File: src/rtl/regfile_wr_if.sv
// Writeback bus between the two requesters and the register-file write arbiter.
// The master side drives requests; the slave side returns grants and the write port.
interface regfile_wr_if #(
   parameter int DATA_W = 32,
   parameter int ADDR_W = 5
);
   logic              req0_valid;
   logic [ADDR_W-1:0] req0_addr;
   logic [DATA_W-1:0] req0_data;
   logic              req0_ready;
   logic              req1_valid;
   logic [ADDR_W-1:0] req1_addr;
   logic [DATA_W-1:0] req1_data;
   logic              req1_ready;
   logic              wr_en;
   logic [ADDR_W-1:0] wr_addr;
   logic [DATA_W-1:0] wr_data;
   logic              wr_sel;

   modport master (
      output req0_valid, req0_addr, req0_data,
      output req1_valid, req1_addr, req1_data,
      input  req0_ready, req1_ready,
      input  wr_en, wr_addr, wr_data, wr_sel
   );

   modport slave (
      input  req0_valid, req0_addr, req0_data,
      input  req1_valid, req1_addr, req1_data,
      output req0_ready, req1_ready,
      output wr_en, wr_addr, wr_data, wr_sel
   );
endinterface

File: src/rtl/regfile_wr_arbiter.sv
// Round-robin arbiter sharing one register-file write port between the ALU (rd)
// and load (rt) writeback paths, with a registered write port and contention counter.
module regfile_wr_arbiter #(
   parameter int DATA_W = 32,
   parameter int ADDR_W = 5,
   parameter int CNT_W  = 8
) (
   input  logic             clk,
   input  logic             reset,
   input  logic             stall,
   regfile_wr_if.slave      bus,
   output logic [CNT_W-1:0] contend_cnt
);

   logic              grant0;
   logic              grant1;
   logic              contend;

   logic              wr_en_q,      wr_en_d;
   logic [ADDR_W-1:0] wr_addr_q,    wr_addr_d;
   logic [DATA_W-1:0] wr_data_q,    wr_data_d;
   logic              wr_sel_q,     wr_sel_d;
   logic              last_grant_q, last_grant_d;
   logic [CNT_W-1:0]  cnt_q,        cnt_d;

   // Grants are suppressed during reset so pending requests never slip through.
   always_comb begin
      // NOTE: every combinational output gets a default first so no latch is inferred.
      grant0 = 1'b0;
      grant1 = 1'b0;
      if (!reset && !stall) begin
         if (bus.req0_valid && bus.req1_valid) begin
            grant0 = last_grant_q;
            grant1 = !last_grant_q;
         end else begin
            grant0 = bus.req0_valid;
            grant1 = bus.req1_valid;
         end
      end
   end

   assign contend = !reset && !stall && bus.req0_valid && bus.req1_valid;

   always_comb begin
      wr_en_d      = 1'b0;
      wr_addr_d    = wr_addr_q;
      wr_data_d    = wr_data_q;
      wr_sel_d     = wr_sel_q;
      last_grant_d = last_grant_q;
      cnt_d        = cnt_q;
      // Register $0 is hardwired: the handshake completes but the write is masked.
      if (grant0) begin
         wr_en_d      = |bus.req0_addr;
         wr_addr_d    = bus.req0_addr;
         wr_data_d    = bus.req0_data;
         wr_sel_d     = 1'b0;
         last_grant_d = 1'b0;
      end else if (grant1) begin
         wr_en_d      = |bus.req1_addr;
         wr_addr_d    = bus.req1_addr;
         wr_data_d    = bus.req1_data;
         wr_sel_d     = 1'b1;
         last_grant_d = 1'b1;
      end
      if (contend && (cnt_q != {CNT_W{1'b1}})) begin
         cnt_d = cnt_q + CNT_W'(1);
      end
   end

   // last_grant resets to 1 so requester 0 wins the first tie.
   always_ff @(posedge clk) begin
      // NOTE: sequential state uses non-blocking assignments to avoid simulation races.
      if (reset) begin
         wr_en_q      <= 1'b0;
         wr_addr_q    <= '0;
         wr_data_q    <= '0;
         wr_sel_q     <= 1'b0;
         last_grant_q <= 1'b1;
         cnt_q        <= '0;
      end else begin
         wr_en_q      <= wr_en_d;
         wr_addr_q    <= wr_addr_d;
         wr_data_q    <= wr_data_d;
         wr_sel_q     <= wr_sel_d;
         last_grant_q <= last_grant_d;
         cnt_q        <= cnt_d;
      end
   end

   assign bus.req0_ready = grant0;
   assign bus.req1_ready = grant1;
   assign bus.wr_en      = wr_en_q;
   assign bus.wr_addr    = wr_addr_q;
   assign bus.wr_data    = wr_data_q;
   assign bus.wr_sel     = wr_sel_q;
   assign contend_cnt    = cnt_q;

endmodule

File: src/flat_wrapper.sv
// flat-port wrapper written by rule: the top's interface ports become plain ports
module regfile_wr_arbiter_flat 
#(
   parameter int DATA_W = 32,
   parameter int ADDR_W = 5,
   parameter int CNT_W  = 8
)
  (clk, reset, stall, contend_cnt, bus_req0_valid, bus_req0_addr, bus_req0_data, bus_req1_valid, bus_req1_addr, bus_req1_data, bus_req0_ready, bus_req1_ready, bus_wr_en, bus_wr_addr, bus_wr_data, bus_wr_sel);
  regfile_wr_if #(.DATA_W(DATA_W), .ADDR_W(ADDR_W)) bus_i ();
  input  logic clk;
  input  logic reset;
  input  logic stall;
  output logic [CNT_W-1:0] contend_cnt;
  input wire logic [$bits(bus_i.req0_valid)-1:0] bus_req0_valid;
  input wire logic [$bits(bus_i.req0_addr)-1:0] bus_req0_addr;
  input wire logic [$bits(bus_i.req0_data)-1:0] bus_req0_data;
  input wire logic [$bits(bus_i.req1_valid)-1:0] bus_req1_valid;
  input wire logic [$bits(bus_i.req1_addr)-1:0] bus_req1_addr;
  input wire logic [$bits(bus_i.req1_data)-1:0] bus_req1_data;
  output wire logic [$bits(bus_i.req0_ready)-1:0] bus_req0_ready;
  output wire logic [$bits(bus_i.req1_ready)-1:0] bus_req1_ready;
  output wire logic [$bits(bus_i.wr_en)-1:0] bus_wr_en;
  output wire logic [$bits(bus_i.wr_addr)-1:0] bus_wr_addr;
  output wire logic [$bits(bus_i.wr_data)-1:0] bus_wr_data;
  output wire logic [$bits(bus_i.wr_sel)-1:0] bus_wr_sel;
  assign bus_i.req0_valid = bus_req0_valid;
  assign bus_i.req0_addr = bus_req0_addr;
  assign bus_i.req0_data = bus_req0_data;
  assign bus_i.req1_valid = bus_req1_valid;
  assign bus_i.req1_addr = bus_req1_addr;
  assign bus_i.req1_data = bus_req1_data;
  assign bus_req0_ready = bus_i.req0_ready;
  assign bus_req1_ready = bus_i.req1_ready;
  assign bus_wr_en = bus_i.wr_en;
  assign bus_wr_addr = bus_i.wr_addr;
  assign bus_wr_data = bus_i.wr_data;
  assign bus_wr_sel = bus_i.wr_sel;
  regfile_wr_arbiter #(.DATA_W(DATA_W), .ADDR_W(ADDR_W), .CNT_W(CNT_W)) u_core (.clk(clk), .reset(reset), .stall(stall), .bus(bus_i), .contend_cnt(contend_cnt));
endmodule
File: config.mk
export PLATFORM = ihp-sg13g2
export DESIGN_NAME = regfile_wr_arbiter_flat
export DESIGN_NICKNAME = d
export VERILOG_FILES = /design/src/rtl/regfile_wr_if.sv /design/src/rtl/regfile_wr_arbiter.sv /design/src/flat_wrapper.sv
export SDC_FILE = /design/constraint.sdc
export NUM_CORES = 1
export LEC_CHECK = 0
export BUFFER_PORTS_ARGS = -buffer_cell sg13g2_buf_2
export CAP_MARGIN = 5
export CORE_ASPECT_RATIO = 0.9
export CORE_MARGIN = 18
export CORE_UTILIZATION = 39
export CTS_BUF_LIST = sg13g2_buf_4 sg13g2_buf_8 sg13g2_buf_16
export CTS_CLUSTER_DIAMETER = 40
export DETAILED_ROUTE_END_ITERATION = 8
export HOLD_SLACK_MARGIN = 0.08
export PLACE_DENSITY = 0.68
export SETUP_SLACK_MARGIN = 0.05
export SKIP_CTS_REPAIR_TIMING = 1
export SYNTH_ARGS = -nofsm -noshare
export SYNTH_HDL_FRONTEND = slang
export SYNTH_SLANG_ARGS = --single-unit
File: constraint.sdc
create_clock -name clk -period 2.5 [get_ports clk]
set_input_delay 0.375 -clock clk [delete_from_list [all_inputs] [get_ports clk]]
set_output_delay 0.375 -clock clk [all_outputs]
set_load 0.01 [all_outputs]
==> results of run 1 <==
## layout by cell type (no fill, tap or decap), types with 2 or more instances in the layout
cell / Yosys / routed
sg13g2_nor2b_1: 5 / 5
sg13g2_buf_4: 1 / 9
sg13g2_nor2_1: 6 / 6
sg13g2_nand4_1: 3 / 3
sg13g2_nand3_1: 3 / 3
sg13g2_nand2b_1: 3 / 3
sg13g2_buf_2: 6 / 128
sg13g2_nor4_1: 2 / 2
sg13g2_inv_1: 43 / 43
sg13g2_a21o_1: 2 / 2
sg13g2_dfrbpq_1: 48 / 48
sg13g2_o21ai_1: 6 / 6
sg13g2_a21oi_1: 40 / 40
sg13g2_a221oi_1: 38 / 38
sg13g2_nand2_1: 42 / 42
sg13g2_buf_1: 14 / 29
sg13g2_tiehi: 1 / 48
sg13g2_nor3_1: 3 / 3
sg13g2_and3_1: 2 / 2
## logic make-up after synthesis
family / count (synthesis)
AOI/OAI and AO/OA: 87
xor gates and xnor gates: 1
buffers and inverters: 64
DFF: 48
other: 1
and+or+nand+nor: 73
## critical path: cells and delay by family
family / cells / cell delay, ps
compound gates: 2 / 250
buf+inv: 4 / 690
simple gates: 2 / 380
## worst min path at each step
| stage | to | slack, ps | cells after the start |
|---|---|---|---|
| 2_1_floorplan | u_core.bus.wr_sel | 300 | 2 |
| 3_3_place_gp | u_core.bus.wr_sel | 290 | 2 |
| 3_5_place_dp | u_core.bus.wr_data[24] | 290 | 2 |
| 4_1_cts | u_core.contend_cnt[6] | 290 | 2 |
| 5_1_grt | u_core.contend_cnt[6] | 280 | 2 |
| 6_report | u_core.contend_cnt[6] | 300 | 2 |
## per-layer routing
layer	vias up	global-route usage, %
Metal4	0	0
Metal1	1333	-
Metal3	21	12.8
Metal5	-	0
Metal2	1102	19.1
## cell type report
cell class / count / area share (%)
tie: 48 / 5.74
inverter: 43 / 3.86
timing repair buffer: 157 / 22.6
sequential: 48 / 38.8
clock buffer: 9 / 2.15
multi-input combinational: 161 / 26.9
## flip-flops by register name, indices dropped and copies added, names as in the netlist
signal and cells:
u_core.bus.wr_data 32, u_core.contend_cnt 8, u_core.bus.wr_addr 5, u_core.bus.wr_en 1, u_core.bus.wr_sel 1, u_core.last_grant_q 1
## where the power goes
group,switching [mW],internal [mW],total (mW)
combinational,0.0949,0.0819,0.177
sequential,0.0131,1.08,1.10
clock,0.160,0.132,0.292
## through the flow
stage                     utilization [%]  area [um2]  hold WS (ps)
final                                55.4        6070           303
after global routing                 55.4        6070           284
after CTS                            55.4        6070           294
after detailed placement             54.2        5930           294
after global placement               54.2        5930           288
after floorplan                         -        4730           302
==> report_table.html, run 1 <==
<table>
<tr><th>Metric</th><th>Value</th></tr>
<tr><th colspan="2">Final layout</th></tr>
<tr><td>Ant diodes</td><td>0</td></tr>
<tr><td>Count of non-filler cells in the finished layout</td><td>466</td></tr>
<tr><td>Area Overhead vs Synth</td><td>38.1%</td></tr>
<tr><td>Register Area</td><td>0.00235 mm2</td></tr>
<tr><td>Layout net count</td><td>547</td></tr>
<tr><td>Total area of multi-input combinational cells</td><td>0.00163 mm2</td></tr>
<tr><td>Fraction of layout cells with a size suffix above 1</td><td>29.8%</td></tr>
<tr><td>Layout filler cell count</td><td>648</td></tr>
<tr><th colspan="2">Floorplanning</th></tr>
<tr><td>Initial standard-cell utilization of the core</td><td>40.1%</td></tr>
<tr><td>Top-Level Pins</td><td>128</td></tr>
<tr><td>Y dimension of the die</td><td>137 um</td></tr>
<tr><td>Die Footprint</td><td>0.0202 mm2</td></tr>
<tr><td>Area of the core</td><td>0.0109 mm2</td></tr>
<tr><td>Std-Cell Rows</td><td>26</td></tr>
<tr><td>Well-tap cell count</td><td>0</td></tr>
<tr><td>Die width</td><td>148 um</td></tr>
<tr><th colspan="2">Global route</th></tr>
<tr><td>Total global-route track usage</td><td>7.77%</td></tr>
<tr><td>Maximum number of pins on one net before global-route repair</td><td>9</td></tr>
<tr><td>Global-route wire length before repair</td><td>17,300 um</td></tr>
<tr><td>Number of global-route vias before repair</td><td>2,681</td></tr>
<tr><td>Grt ovf</td><td>0</td></tr>
<tr><td>Antenna violations before repair</td><td>0</td></tr>
<tr><th colspan="2">CTS</th></tr>
<tr><td>Buffers from clock root to sink, at most</td><td>2</td></tr>
<tr><td>H-tree depth</td><td>3</td></tr>
<tr><td>Inserted Clock Buffers</td><td>9</td></tr>
<tr><td>Clock latency of the later-clocked register in the worst-skew pair</td><td>230 ps</td></tr>
<tr><td>CTS tree</td><td>built</td></tr>
<tr><td>TritonCTS sink count</td><td>48</td></tr>
<tr><td>Clock slew at the register clock pins of the worst setup and hold paths</td><td>50 ps</td></tr>
<tr><td>Clock Root Buffer</td><td>sg13g2_buf_4</td></tr>
<tr><th colspan="2">STA</th></tr>
<tr><td>Number of endpoints failing setup at the final stage</td><td>0</td></tr>
<tr><td>Top achievable clock speed</td><td>0.625 GHz</td></tr>
<tr><td>Unrepaired setup endpoints after global routing</td><td>no</td></tr>
<tr><td>Clock skew after layout</td><td>7.67 ps</td></tr>
<tr><td>Final worst-path setup slack</td><td>900 ps</td></tr>
<tr><td>Final min period</td><td>1600 ps</td></tr>
<tr><td>Post-route setup TNS</td><td>0 ps</td></tr>
<tr><td>Final Cycle Share</td><td>64.0%</td></tr>
<tr><td>Slew Viols, Final</td><td>0</td></tr>
<tr><td>Max-slew headroom at the worst pin</td><td>87.1%</td></tr>
<tr><td>Pins over their fanout limit</td><td>0</td></tr>
<tr><td>Worst-margin pin slew</td><td>324 ps</td></tr>
<tr><td>Final Hold Fails</td><td>0</td></tr>
<tr><th colspan="2">Drt</th></tr>
<tr><td>Post-DRT Antenna Nets</td><td>0</td></tr>
<tr><td>Wire length reported by the detailed router</td><td>11,200 um</td></tr>
<tr><td>Number of iterations in the first detailed-routing pass</td><td>4</td></tr>
<tr><td>Drc violations</td><td>0</td></tr>
<tr><td>WL Metal2</td><td>5780 um</td></tr>
<tr><td>Metal3 layer wire length in the routed design</td><td>5370 um</td></tr>
<tr><td>Number of design-rule violations left by the first detailed-router iteration</td><td>127</td></tr>
<tr><td>Wire per inst</td><td>24.1 um</td></tr>
<tr><td>WL Metal4</td><td>90 um</td></tr>
<tr><td>Total via count in the routed design</td><td>2,456</td></tr>
<tr><td>Number of vias per cell</td><td>5.27</td></tr>
<tr><td>Highest metal used</td><td>Metal4</td></tr>
<tr><th colspan="2">Yosys</th></tr>
<tr><td>Post-synthesis sequential area ratio</td><td>53.5%</td></tr>
<tr><td>Most used DFF post-synth</td><td>sg13g2_dfrbpq_1</td></tr>
<tr><td>Top cell type's share of synthesized area</td><td>53.5%</td></tr>
<tr><td>Average footprint of a synthesized cell</td><td>16.0 um2</td></tr>
<tr><td>Multiplexer fraction of the synthesized cell area</td><td>0%</td></tr>
<tr><td>Number of distinct standard cells referenced by the synthesized netlist</td><td>25</td></tr>
<tr><td>Cell with the most instances after synthesis</td><td>sg13g2_dfrbpq_1</td></tr>
<tr><td>Xor and xnor fraction of the mapped netlist area</td><td>0.330%</td></tr>
<tr><td>YS warnings</td><td>1</td></tr>
<tr><td>Post-synthesis cell area</td><td>0.00439 mm2</td></tr>
<tr><td>Cells taking the most area after synthesis</td><td>sg13g2_dfrbpq_1 54%, sg13g2_a221oi_1 13%, sg13g2_a21oi_1 8.3%</td></tr>
<tr><td>Cell type with the highest aggregate area in the netlist</td><td>sg13g2_dfrbpq_1</td></tr>
<tr><td>Compound-cell area share of the yosys netlist</td><td>22.9%</td></tr>
<tr><td>Combinational family with the most area after synthesis</td><td>compound AO/OA/AOI/OAI gates</td></tr>
<tr><td>Leading cell types by count after synthesis</td><td>48 x sg13g2_dfrbpq_1, 43 x sg13g2_inv_1, 42 x sg13g2_nand2_1</td></tr>
<tr><td>Synthesis-stage register bit count</td><td>48</td></tr>
<tr><td>Count of mapped cells out of synthesis</td><td>274</td></tr>
<tr><td>Simple-gate area share of the yosys netlist</td><td>13.9%</td></tr>
<tr><th colspan="2">Placed design</th></tr>
<tr><td>Count of buffers from port buffering</td><td>127</td></tr>
<tr><td>Placed wire-length estimate</td><td>9480 um</td></tr>
<tr><td>Worst slack at placement</td><td>634 ps</td></tr>
<tr><td>Cell Count Post-Placement</td><td>457</td></tr>
<tr><td>Final weighted congestion in routability-driven placement</td><td>0.568</td></tr>
<tr><th colspan="2">Min path</th></tr>
<tr><td>Worst min-delay path category</td><td>input port to flop</td></tr>
<tr><td>Hold Startpoint</td><td>reset</td></tr>
<tr><th colspan="2">Setup path</th></tr>
<tr><td>CP max stage cell</td><td>sg13g2_nand3_1</td></tr>
<tr><td>WS Path Type</td><td>input port to flop</td></tr>
<tr><td>Signal arrival time at the worst endpoint</td><td>1690 ps</td></tr>
<tr><td>Origin of the worst setup path</td><td>reset</td></tr>
<tr><td>Worst flop-to-flop path startpoint</td><td>u_core.last_grant_q</td></tr>
<tr><td>Required time at the worst-slack endpoint</td><td>2590 ps</td></tr>
<tr><td>Depth of the worst register-to-register path</td><td>7</td></tr>
<tr><td>Crit path largest cell delay</td><td>300 ps</td></tr>
<tr><td>Destination of the critical timing path</td><td>u_core.bus.wr_data[15]</td></tr>
<tr><td>Startpoint Class</td><td>input port</td></tr>
<tr><td>Reg2Reg Setup Slack</td><td>920 ps</td></tr>
<tr><td>Crit Path Max Fanout</td><td>8</td></tr>
<tr><td>Most Frequent Cell on Critical Path</td><td>sg13g2_buf_1</td></tr>
<tr><td>Worst path cell trace</td><td>buf_2, nor2_2, nand3_1, inv_1, buf_1, buf_1, a21oi_1, a221oi_1</td></tr>
<tr><td>Reg-to-reg endpoint</td><td>u_core.bus.wr_data[15]</td></tr>
<tr><td>Crit path capture type</td><td>flop</td></tr>
<tr><th colspan="2">Outcome</th></tr>
<tr><td>Result of the run</td><td>completed</td></tr>
<tr><th colspan="2">Power</th></tr>
<tr><td>Worst vdd ir</td><td>0.00287 V</td></tr>
<tr><td>Power per cell area</td><td>258 mW/mm2</td></tr>
<tr><td>Total power</td><td>1.57 mW</td></tr>
<tr><td>Leakage power</td><td>329 nW</td></tr>
<tr><th colspan="2">Run</th></tr>
<tr><td>Max-cap check violation count</td><td>0</td></tr>
</table>
No activity file was read; power rests on OpenSTA's default activity.
==> inputs of run 2 (changes only) <==
Clock period 2.5 ns to 1.5 ns, I/O delays scaled along.
==> run 2 against run 1 <==
Net effect: routed wire length grew 2.3%; flip-flop and latch count is the same; via count grew 1.5%; final area grew 0.99%; first-iteration DRC count shrank 6.3%; largest cell class unchanged; largest power group unchanged.
==> report_table.html, run 2 (same netlist as run 1, synthesis figures left out) <==
<table>
<tr><th>Metric</th><th>Value</th></tr>
<tr><th colspan="2">Floorplanning</th></tr>
<tr><td>Y dimension of the die</td><td>137 um (unchanged)</td></tr>
<tr><td>Std-Cell Rows</td><td>26 (unchanged)</td></tr>
<tr><td>Well-tap cell count</td><td>0 (unchanged)</td></tr>
<tr><td>Die width</td><td>148 um (unchanged)</td></tr>
<tr><td>Die Footprint</td><td>0.0202 mm2 (unchanged)</td></tr>
<tr><td>Initial standard-cell utilization of the core</td><td>40.1% (unchanged)</td></tr>
<tr><td>Top-Level Pins</td><td>128 (unchanged)</td></tr>
<tr><td>Area of the core</td><td>0.0109 mm2 (unchanged)</td></tr>
<tr><th colspan="2">Power</th></tr>
<tr><td>Worst vdd ir</td><td>0.00383 V (+33%)</td></tr>
<tr><td>Combinational power share</td><td>11.4% (about the same)</td></tr>
<tr><td>Leakage power</td><td>326 nW (-1.0%)</td></tr>
<tr><td>Pint</td><td>2.17 mW (+67%)</td></tr>
<tr><td>Power per cell area</td><td>428 mW/mm2 (+66%)</td></tr>
<tr><td>Relative contribution of the clock network to total power</td><td>18.7% (about the same)</td></tr>
<tr><td>Net switching power</td><td>0.451 mW (+69%)</td></tr>
<tr><td>Seq pwr share</td><td>69.8% (-0.3 points)</td></tr>
<tr><td>Switching share of total power</td><td>17.2% (+0.15 points)</td></tr>
<tr><th colspan="2">STA</th></tr>
<tr><td>Max-slew headroom at the worst pin</td><td>88.6% (+1.5 points)</td></tr>
<tr><td>Pins over their fanout limit</td><td>0 (unchanged)</td></tr>
<tr><td>Worst-margin pin slew</td><td>286 ps (-37.8 ps)</td></tr>
<tr><td>Slew Viols, Final</td><td>0 (unchanged)</td></tr>
<tr><td>Unrepaired setup endpoints after global routing</td><td>no</td></tr>
<tr><td>Number of endpoints failing setup at the final stage</td><td>0 (unchanged)</td></tr>
<tr><td>Post-route setup TNS</td><td>0 ps (unchanged)</td></tr>
<tr><td>Clock skew after layout</td><td>6.13 ps (-1.54 ps)</td></tr>
<tr><td>Final Hold Fails</td><td>0 (unchanged)</td></tr>
<tr><td>Final min period</td><td>1300 ps</td></tr>
<tr><td>Final Cycle Share</td><td>86.7%</td></tr>
<tr><td>Top achievable clock speed</td><td>0.769 GHz</td></tr>
<tr><th colspan="2">Outcome</th></tr>
<tr><td>Result of the run</td><td>completed</td></tr>
<tr><th colspan="2">Global route</th></tr>
<tr><td>Global-route wire length before repair</td><td>16,900 um (-2.2%)</td></tr>
<tr><td>Number of global-route vias before repair</td><td>2,662 (-0.71%)</td></tr>
<tr><td>Maximum number of pins on one net before global-route repair</td><td>9 (unchanged)</td></tr>
<tr><td>Grt Metal2 use</td><td>19.0% (-0.095 points)</td></tr>
<tr><td>Antenna violations before repair</td><td>0 (unchanged)</td></tr>
<tr><td>Global routing Metal4 resource utilization</td><td>0% (unchanged)</td></tr>
<tr><td>Global routing's busiest layer</td><td>Metal2</td></tr>
<tr><td>Grt ovf</td><td>0 (unchanged)</td></tr>
<tr><td>GR Metal3 Demand/Resource</td><td>12.6% (-0.21 points)</td></tr>
<tr><td>Total global-route track usage</td><td>7.69% (-0.081 points)</td></tr>
<tr><th colspan="2">CTS</th></tr>
<tr><td>Inserted Clock Buffers</td><td>9 (unchanged)</td></tr>
<tr><td>Clock Root Buffer</td><td>sg13g2_buf_4</td></tr>
<tr><td>H-tree depth</td><td>3 (unchanged)</td></tr>
<tr><td>Clock slew at the register clock pins of the worst setup and hold paths</td><td>40 ps (about the same)</td></tr>
<tr><td>Buffers from clock root to sink, at most</td><td>2 (unchanged)</td></tr>
<tr><td>TritonCTS sink count</td><td>48 (unchanged)</td></tr>
<tr><td>Clock latency of the later-clocked register in the worst-skew pair</td><td>230 ps (about the same)</td></tr>
<tr><td>CTS tree</td><td>built</td></tr>
<tr><th colspan="2">Final layout</th></tr>
<tr><td>Layout net count</td><td>553 (+1.1%)</td></tr>
<tr><td>Number of flip-flops under the largest register name</td><td>32 (unchanged)</td></tr>
<tr><td>Layout filler cell count</td><td>656 (+1.2%)</td></tr>
<tr><td>Most frequent standard cell in the layout excluding fill and tap cells</td><td>sg13g2_buf_2</td></tr>
<tr><td>Area Overhead vs Synth</td><td>39.4%</td></tr>
<tr><td>Final core utilization</td><td>56.0% (+0.55 points)</td></tr>
<tr><td>Count of non-filler cells in the finished layout</td><td>472 (+1.3%)</td></tr>
<tr><td>Fraction of layout cells with a size suffix above 1</td><td>29.7% (-0.17 points)</td></tr>
<tr><td>Leading cell types in the layout, fill and taps excluded</td><td>128 x sg13g2_buf_2, 48 x sg13g2_dfrbpq_1, 48 x sg13g2_tiehi</td></tr>
<tr><td>Ant diodes</td><td>0 (unchanged)</td></tr>
<tr><td>Final instance area</td><td>0.00613 mm2 (+0.99%)</td></tr>
<tr><th colspan="2">Placed design</th></tr>
<tr><td>Count of buffers from port buffering</td><td>127 (unchanged)</td></tr>
<tr><td>Placed wire-length estimate</td><td>9650 um (+1.8%)</td></tr>
<tr><td>Cell Count Post-Placement</td><td>463 (+1.3%)</td></tr>
<tr><td>Post-place instance area</td><td>0.00599 mm2 (+1.0%)</td></tr>
<tr><td>Final weighted congestion in routability-driven placement</td><td>0.566 (-0.37%)</td></tr>
<tr><th colspan="2">Setup path</th></tr>
<tr><td>Crit Path Max Fanout</td><td>7 (-1)</td></tr>
<tr><td>WS Path Type</td><td>flop to output port</td></tr>
<tr><td>Required time at the worst-slack endpoint</td><td>1270 ps (-1320 ps)</td></tr>
<tr><td>Crit path capture type</td><td>output port</td></tr>
<tr><td>Signal arrival time at the worst endpoint</td><td>1070 ps (-620 ps)</td></tr>
<tr><td>Startpoint Class</td><td>flop</td></tr>
<tr><th colspan="2">Drt</th></tr>
<tr><td>Number of iterations in the first detailed-routing pass</td><td>4 (unchanged)</td></tr>
<tr><td>Number of design-rule violations left by the first detailed-router iteration</td><td>119 (-6.3%)</td></tr>
<tr><td>Wire length reported by the detailed router</td><td>11,500 um (+2.3%)</td></tr>
<tr><td>Drc violations</td><td>0 (unchanged)</td></tr>
<tr><td>Wire per inst</td><td>24.4 um (+0.98%)</td></tr>
<tr><td>Post-DRT Antenna Nets</td><td>0 (unchanged)</td></tr>
<tr><td>Total via count in the routed design</td><td>2,493 (+1.5%)</td></tr>
<tr><td>Number of vias per cell</td><td>5.28 (+0.22%)</td></tr>
<tr><th colspan="2">Run</th></tr>
<tr><td>Max-cap check violation count</td><td>0 (unchanged)</td></tr>
<tr><th colspan="2">Min path</th></tr>
<tr><td>Worst min-delay path category</td><td>input port to flop</td></tr>
</table>
[run 2: cell count changes in the layout (fill, tap and decap cells not counted)]
| cell | change |
|---|---|
| sg13g2_buf_1 | +5 |
| sg13g2_buf_8 | +1 |
[run 2: final timing paths]
path	startpoint	end	slack, ps	depth (start not counted)
setup / recovery	u_core.last_grant_q	bus_req0_ready	200	6
hold / removal	reset	u_core.bus.wr_sel	160	2
setup reg to reg	u_core.last_grant_q	u_core.bus.wr_data[16]	300	7
hold reg to reg	u_core.bus.wr_data[29]	u_core.bus.wr_data[29]	300	2
[run 2: per-layer routing]
metal / up-vias / wire length (um)
Metal1: 1346 / -
Metal2: 1106 / 5860
Metal3: 41 / 5420
Metal4: 0 / 217
Metal5: - / 0
[run 2: metrics by stage]
step / total power, mW / hold slack, ps / worst slack (ps)
detailed placement: 2.15 / 296 / 212
CTS: 2.64 / 156 / 188
finish: 2.62 / 164 / 200
global route: 2.73 / 149 / 93.3
floorplan: 1.98 / 302 / 478
global placement: 2.14 / 291 / 277
[run 2: cell type report]
class	count	area (um2)	share of cell area, %
Clock buffer	9	131	2.13
Timing Repair Buffer	163	1430	23.4
Inverter	43	234	3.82
Tie cell	48	348	5.69
Multi-Input combinational cell	161	1630	26.6
Sequential cell	48	2350	38.4
[run 2: critical path: stages (launching register included)]
cell             delay (ps)
sg13g2_dfrbpq_1         210
sg13g2_nand2b_1          80
sg13g2_nand3_1           90
sg13g2_inv_1             80
sg13g2_buf_2            130
sg13g2_buf_1            140
sg13g2_buf_2            120
[run 2: power by group through the flow]
stage	combinational, mW	clock (mW)	sequential, mW
3_3_place_gp	0.294	0	1.85
4_1_cts	0.300	0.508	1.83
3_5_place_dp	0.299	0	1.85
2_1_floorplan	0.119	0	1.86
5_1_grt	0.333	0.565	1.83
6_report	0.299	0.491	1.83
==> inputs of run 3 (changes only) <==
Settings changed: PLACE_DENSITY 0.68 to 0.69.
==> run 3 against run 2 <==
Net effect: count of clock-buffer cells in the layout is the same; non-clock buffer count shrank 4; critical path depth is the same; largest power group unchanged; final area shrank 0.59%; via count grew 0.64%; critical endpoint unchanged; sequential power is essentially flat; combinational power is essentially flat; critical path type unchanged; register-to-register slack lost 40 ps.
==> report_table.html, run 3 (same netlist as run 1, synthesis figures left out) <==
<table>
<tr><th>Metric</th><th>Value</th></tr>
<tr><th colspan="2">STA</th></tr>
<tr><td>Max-slew headroom at the worst pin</td><td>90.2% (+1.6 points)</td></tr>
<tr><td>Pins over their fanout limit</td><td>0 (unchanged)</td></tr>
<tr><td>Number of endpoints failing setup at the final stage</td><td>0 (unchanged)</td></tr>
<tr><td>Post-route setup TNS</td><td>0 ps (unchanged)</td></tr>
<tr><td>Slew Viols, Final</td><td>0 (unchanged)</td></tr>
<tr><td>Final Cycle Share</td><td>86.1% (-0.60 points)</td></tr>
<tr><td>Worst-margin pin slew</td><td>246 ps (-39.7 ps)</td></tr>
<tr><td>Top achievable clock speed</td><td>0.775 GHz (+0.70%)</td></tr>
<tr><td>Final Hold Fails</td><td>0 (unchanged)</td></tr>
<tr><td>Unrepaired setup endpoints after global routing</td><td>no</td></tr>
<tr><td>Clock skew after layout</td><td>5.78 ps (-0.352 ps)</td></tr>
<tr><td>Final min period</td><td>1290 ps (-9.04 ps)</td></tr>
<tr><td>Final worst-path setup slack</td><td>209 ps (+9.04 ps)</td></tr>
<tr><th colspan="2">CTS</th></tr>
<tr><td>Buffers from clock root to sink, at most</td><td>2 (unchanged)</td></tr>
<tr><td>H-tree depth</td><td>3 (unchanged)</td></tr>
<tr><td>TritonCTS sink count</td><td>48 (unchanged)</td></tr>
<tr><td>Inserted Clock Buffers</td><td>9 (unchanged)</td></tr>
<tr><td>Clock Root Buffer</td><td>sg13g2_buf_4</td></tr>
<tr><td>Clock slew at the register clock pins of the worst setup and hold paths</td><td>50 ps (about the same)</td></tr>
<tr><td>CTS tree</td><td>built</td></tr>
<tr><td>Clock latency of the later-clocked register in the worst-skew pair</td><td>230 ps (about the same)</td></tr>
<tr><th colspan="2">Power</th></tr>
<tr><td>Combinational power share</td><td>11.3% (about the same)</td></tr>
<tr><td>Worst vdd ir</td><td>0.00483 V (+26%)</td></tr>
<tr><td>Switching share of total power</td><td>17.4% (+0.15 points)</td></tr>
<tr><td>Leakage power</td><td>330 nW (+1.5%)</td></tr>
<tr><td>Pint</td><td>2.17 mW (about the same)</td></tr>
<tr><td>Seq pwr share</td><td>69.7% (about the same)</td></tr>
<tr><td>Relative contribution of the clock network to total power</td><td>19.0% (+0.3 points)</td></tr>
<tr><td>Net switching power</td><td>0.456 mW (+1.0%)</td></tr>
<tr><td>Power per cell area</td><td>431 mW/mm2 (+0.69%)</td></tr>
<tr><th colspan="2">Floorplanning</th></tr>
<tr><td>Die width</td><td>148 um (unchanged)</td></tr>
<tr><td>Initial standard-cell utilization of the core</td><td>40.1% (unchanged)</td></tr>
<tr><td>Top-Level Pins</td><td>128 (unchanged)</td></tr>
<tr><td>Std-Cell Rows</td><td>26 (unchanged)</td></tr>
<tr><td>Die Footprint</td><td>0.0202 mm2 (unchanged)</td></tr>
<tr><td>Well-tap cell count</td><td>0 (unchanged)</td></tr>
<tr><td>Area of the core</td><td>0.0109 mm2 (unchanged)</td></tr>
<tr><td>Y dimension of the die</td><td>137 um (unchanged)</td></tr>
<tr><th colspan="2">Global route</th></tr>
<tr><td>Grt ovf</td><td>0 (unchanged)</td></tr>
<tr><td>Maximum number of pins on one net before global-route repair</td><td>9 (unchanged)</td></tr>
<tr><td>Global-route wire length before repair</td><td>17,400 um (+2.6%)</td></tr>
<tr><td>Total global-route track usage</td><td>7.90% (+0.21 points)</td></tr>
<tr><td>Antenna violations before repair</td><td>0 (unchanged)</td></tr>
<tr><td>Number of global-route vias before repair</td><td>2,640 (-0.83%)</td></tr>
<tr><th colspan="2">Placed design</th></tr>
<tr><td>Cell Count Post-Placement</td><td>459 (-0.86%)</td></tr>
<tr><td>Final weighted congestion in routability-driven placement</td><td>0.574 (+1.3%)</td></tr>
<tr><td>Worst slack at placement</td><td>157 ps (-55.8 ps)</td></tr>
<tr><td>Count of buffers from port buffering</td><td>127 (unchanged)</td></tr>
<tr><td>Placed wire-length estimate</td><td>9680 um (+0.30%)</td></tr>
<tr><th colspan="2">Setup path</th></tr>
<tr><td>Crit Path Max Fanout</td><td>8 (+1)</td></tr>
<tr><td>Crit path capture type</td><td>output port</td></tr>
<tr><td>Required time at the worst-slack endpoint</td><td>1270 ps (about the same)</td></tr>
<tr><td>Signal arrival time at the worst endpoint</td><td>1070 ps (about the same)</td></tr>
<tr><td>WS Path Type</td><td>flop to output port</td></tr>
<tr><td>Startpoint Class</td><td>flop</td></tr>
<tr><th colspan="2">Final layout</th></tr>
<tr><td>Area Overhead vs Synth</td><td>38.6%</td></tr>
<tr><td>Number of flip-flops under the largest register name</td><td>32 (unchanged)</td></tr>
<tr><td>Ant diodes</td><td>0 (unchanged)</td></tr>
<tr><td>Leading cell types in the layout, fill and taps excluded</td><td>133 x sg13g2_buf_2, 48 x sg13g2_dfrbpq_1, 48 x sg13g2_tiehi</td></tr>
<tr><td>Layout filler cell count</td><td>640 (-2.4%)</td></tr>
<tr><td>Most frequent standard cell in the layout excluding fill and tap cells</td><td>sg13g2_buf_2</td></tr>
<tr><td>Fraction of layout cells with a size suffix above 1</td><td>30.8% (+1.1 points)</td></tr>
<tr><td>Layout net count</td><td>549 (-0.72%)</td></tr>
<tr><td>Count of non-filler cells in the finished layout</td><td>468 (-0.85%)</td></tr>
<tr><th colspan="2">Min path</th></tr>
<tr><td>Worst min-delay path category</td><td>input port to flop</td></tr>
<tr><th colspan="2">Drt</th></tr>
<tr><td>Number of vias per cell</td><td>5.36 (+1.5%)</td></tr>
<tr><td>Wire length reported by the detailed router</td><td>11,600 um (+0.69%)</td></tr>
<tr><td>Wire per inst</td><td>24.7 um (+1.5%)</td></tr>
<tr><td>Number of iterations in the first detailed-routing pass</td><td>4 (unchanged)</td></tr>
<tr><td>Number of design-rule violations left by the first detailed-router iteration</td><td>179 (+50%)</td></tr>
<tr><td>Drc violations</td><td>0 (unchanged)</td></tr>
<tr><td>Total via count in the routed design</td><td>2,509 (+0.64%)</td></tr>
<tr><td>Post-DRT Antenna Nets</td><td>0 (unchanged)</td></tr>
<tr><th colspan="2">Run</th></tr>
<tr><td>Max-cap check violation count</td><td>0 (unchanged)</td></tr>
<tr><th colspan="2">Outcome</th></tr>
<tr><td>Result of the run</td><td>completed</td></tr>
</table>
==> run 3: path summary, 6_finish.rpt <==
kind | slack (ps) | cells after the start | startpoint | to
min | 170 | 3 | bus_req1_data[28] | u_core.bus.wr_data[28]
max reg2reg | 260 | 7 | u_core.last_grant_q | u_core.bus.wr_data[23]
max | 210 | 6 | u_core.last_grant_q | bus_req0_ready
min reg2reg | 310 | 2 | u_core.bus.wr_data[28] | u_core.bus.wr_data[28]
==> run 3: routing by layer <==
metal / up-vias / wire, um / global-route usage [%]
Metal2: 1125 / 5740 / 19.8
Metal5: - / 0 / 0
Metal3: 46 / 5560 / 12.8
Metal1: 1338 / - / -
Metal4: 0 / 285 / 0
==> run 3: worst max-delay path: stages, from the launching register on <==
cell	delay (ps)
sg13g2_dfrbpq_1	210
sg13g2_nand2b_1	80
sg13g2_nand3_1	90
sg13g2_inv_1	70
sg13g2_buf_2	130
sg13g2_buf_2	140
sg13g2_buf_2	110
==> run 3: power groups by stage <==
stage                     Combinational (mW)  Clock, mW  Sequential [mW]
after CTS                              0.297      0.517             1.83
after global placement                 0.291          0             1.85
after detailed placement               0.296          0             1.85
after global routing                   0.331      0.562             1.83
final                                  0.297      0.497             1.83
after floorplan                        0.119          0             1.86
==> run 3: area by class of cell <==
class / count / area (um2) / share of cell area, %
flip-flops and latches: 48 / 2350 / 38.6
clock buffers: 9 / 131 / 2.15
repair buffers: 159 / 1400 / 22.9
multi-input cells: 161 / 1630 / 26.8
tie cells: 48 / 348 / 5.72
inverters: 43 / 234 / 3.84
==> run 3: per-stage QoR <==
step | util, % | area [um2] | hold slack [ps] | power [mW]
floorplan | - | 4730 | 302 | 1.98
global placement | 54.4 | 5960 | 290 | 2.14
detailed placement | 54.4 | 5960 | 294 | 2.15
CTS | 55.6 | 6090 | 156 | 2.64
global route | 55.6 | 6090 | 145 | 2.72
finish | 55.6 | 6090 | 168 | 2.62
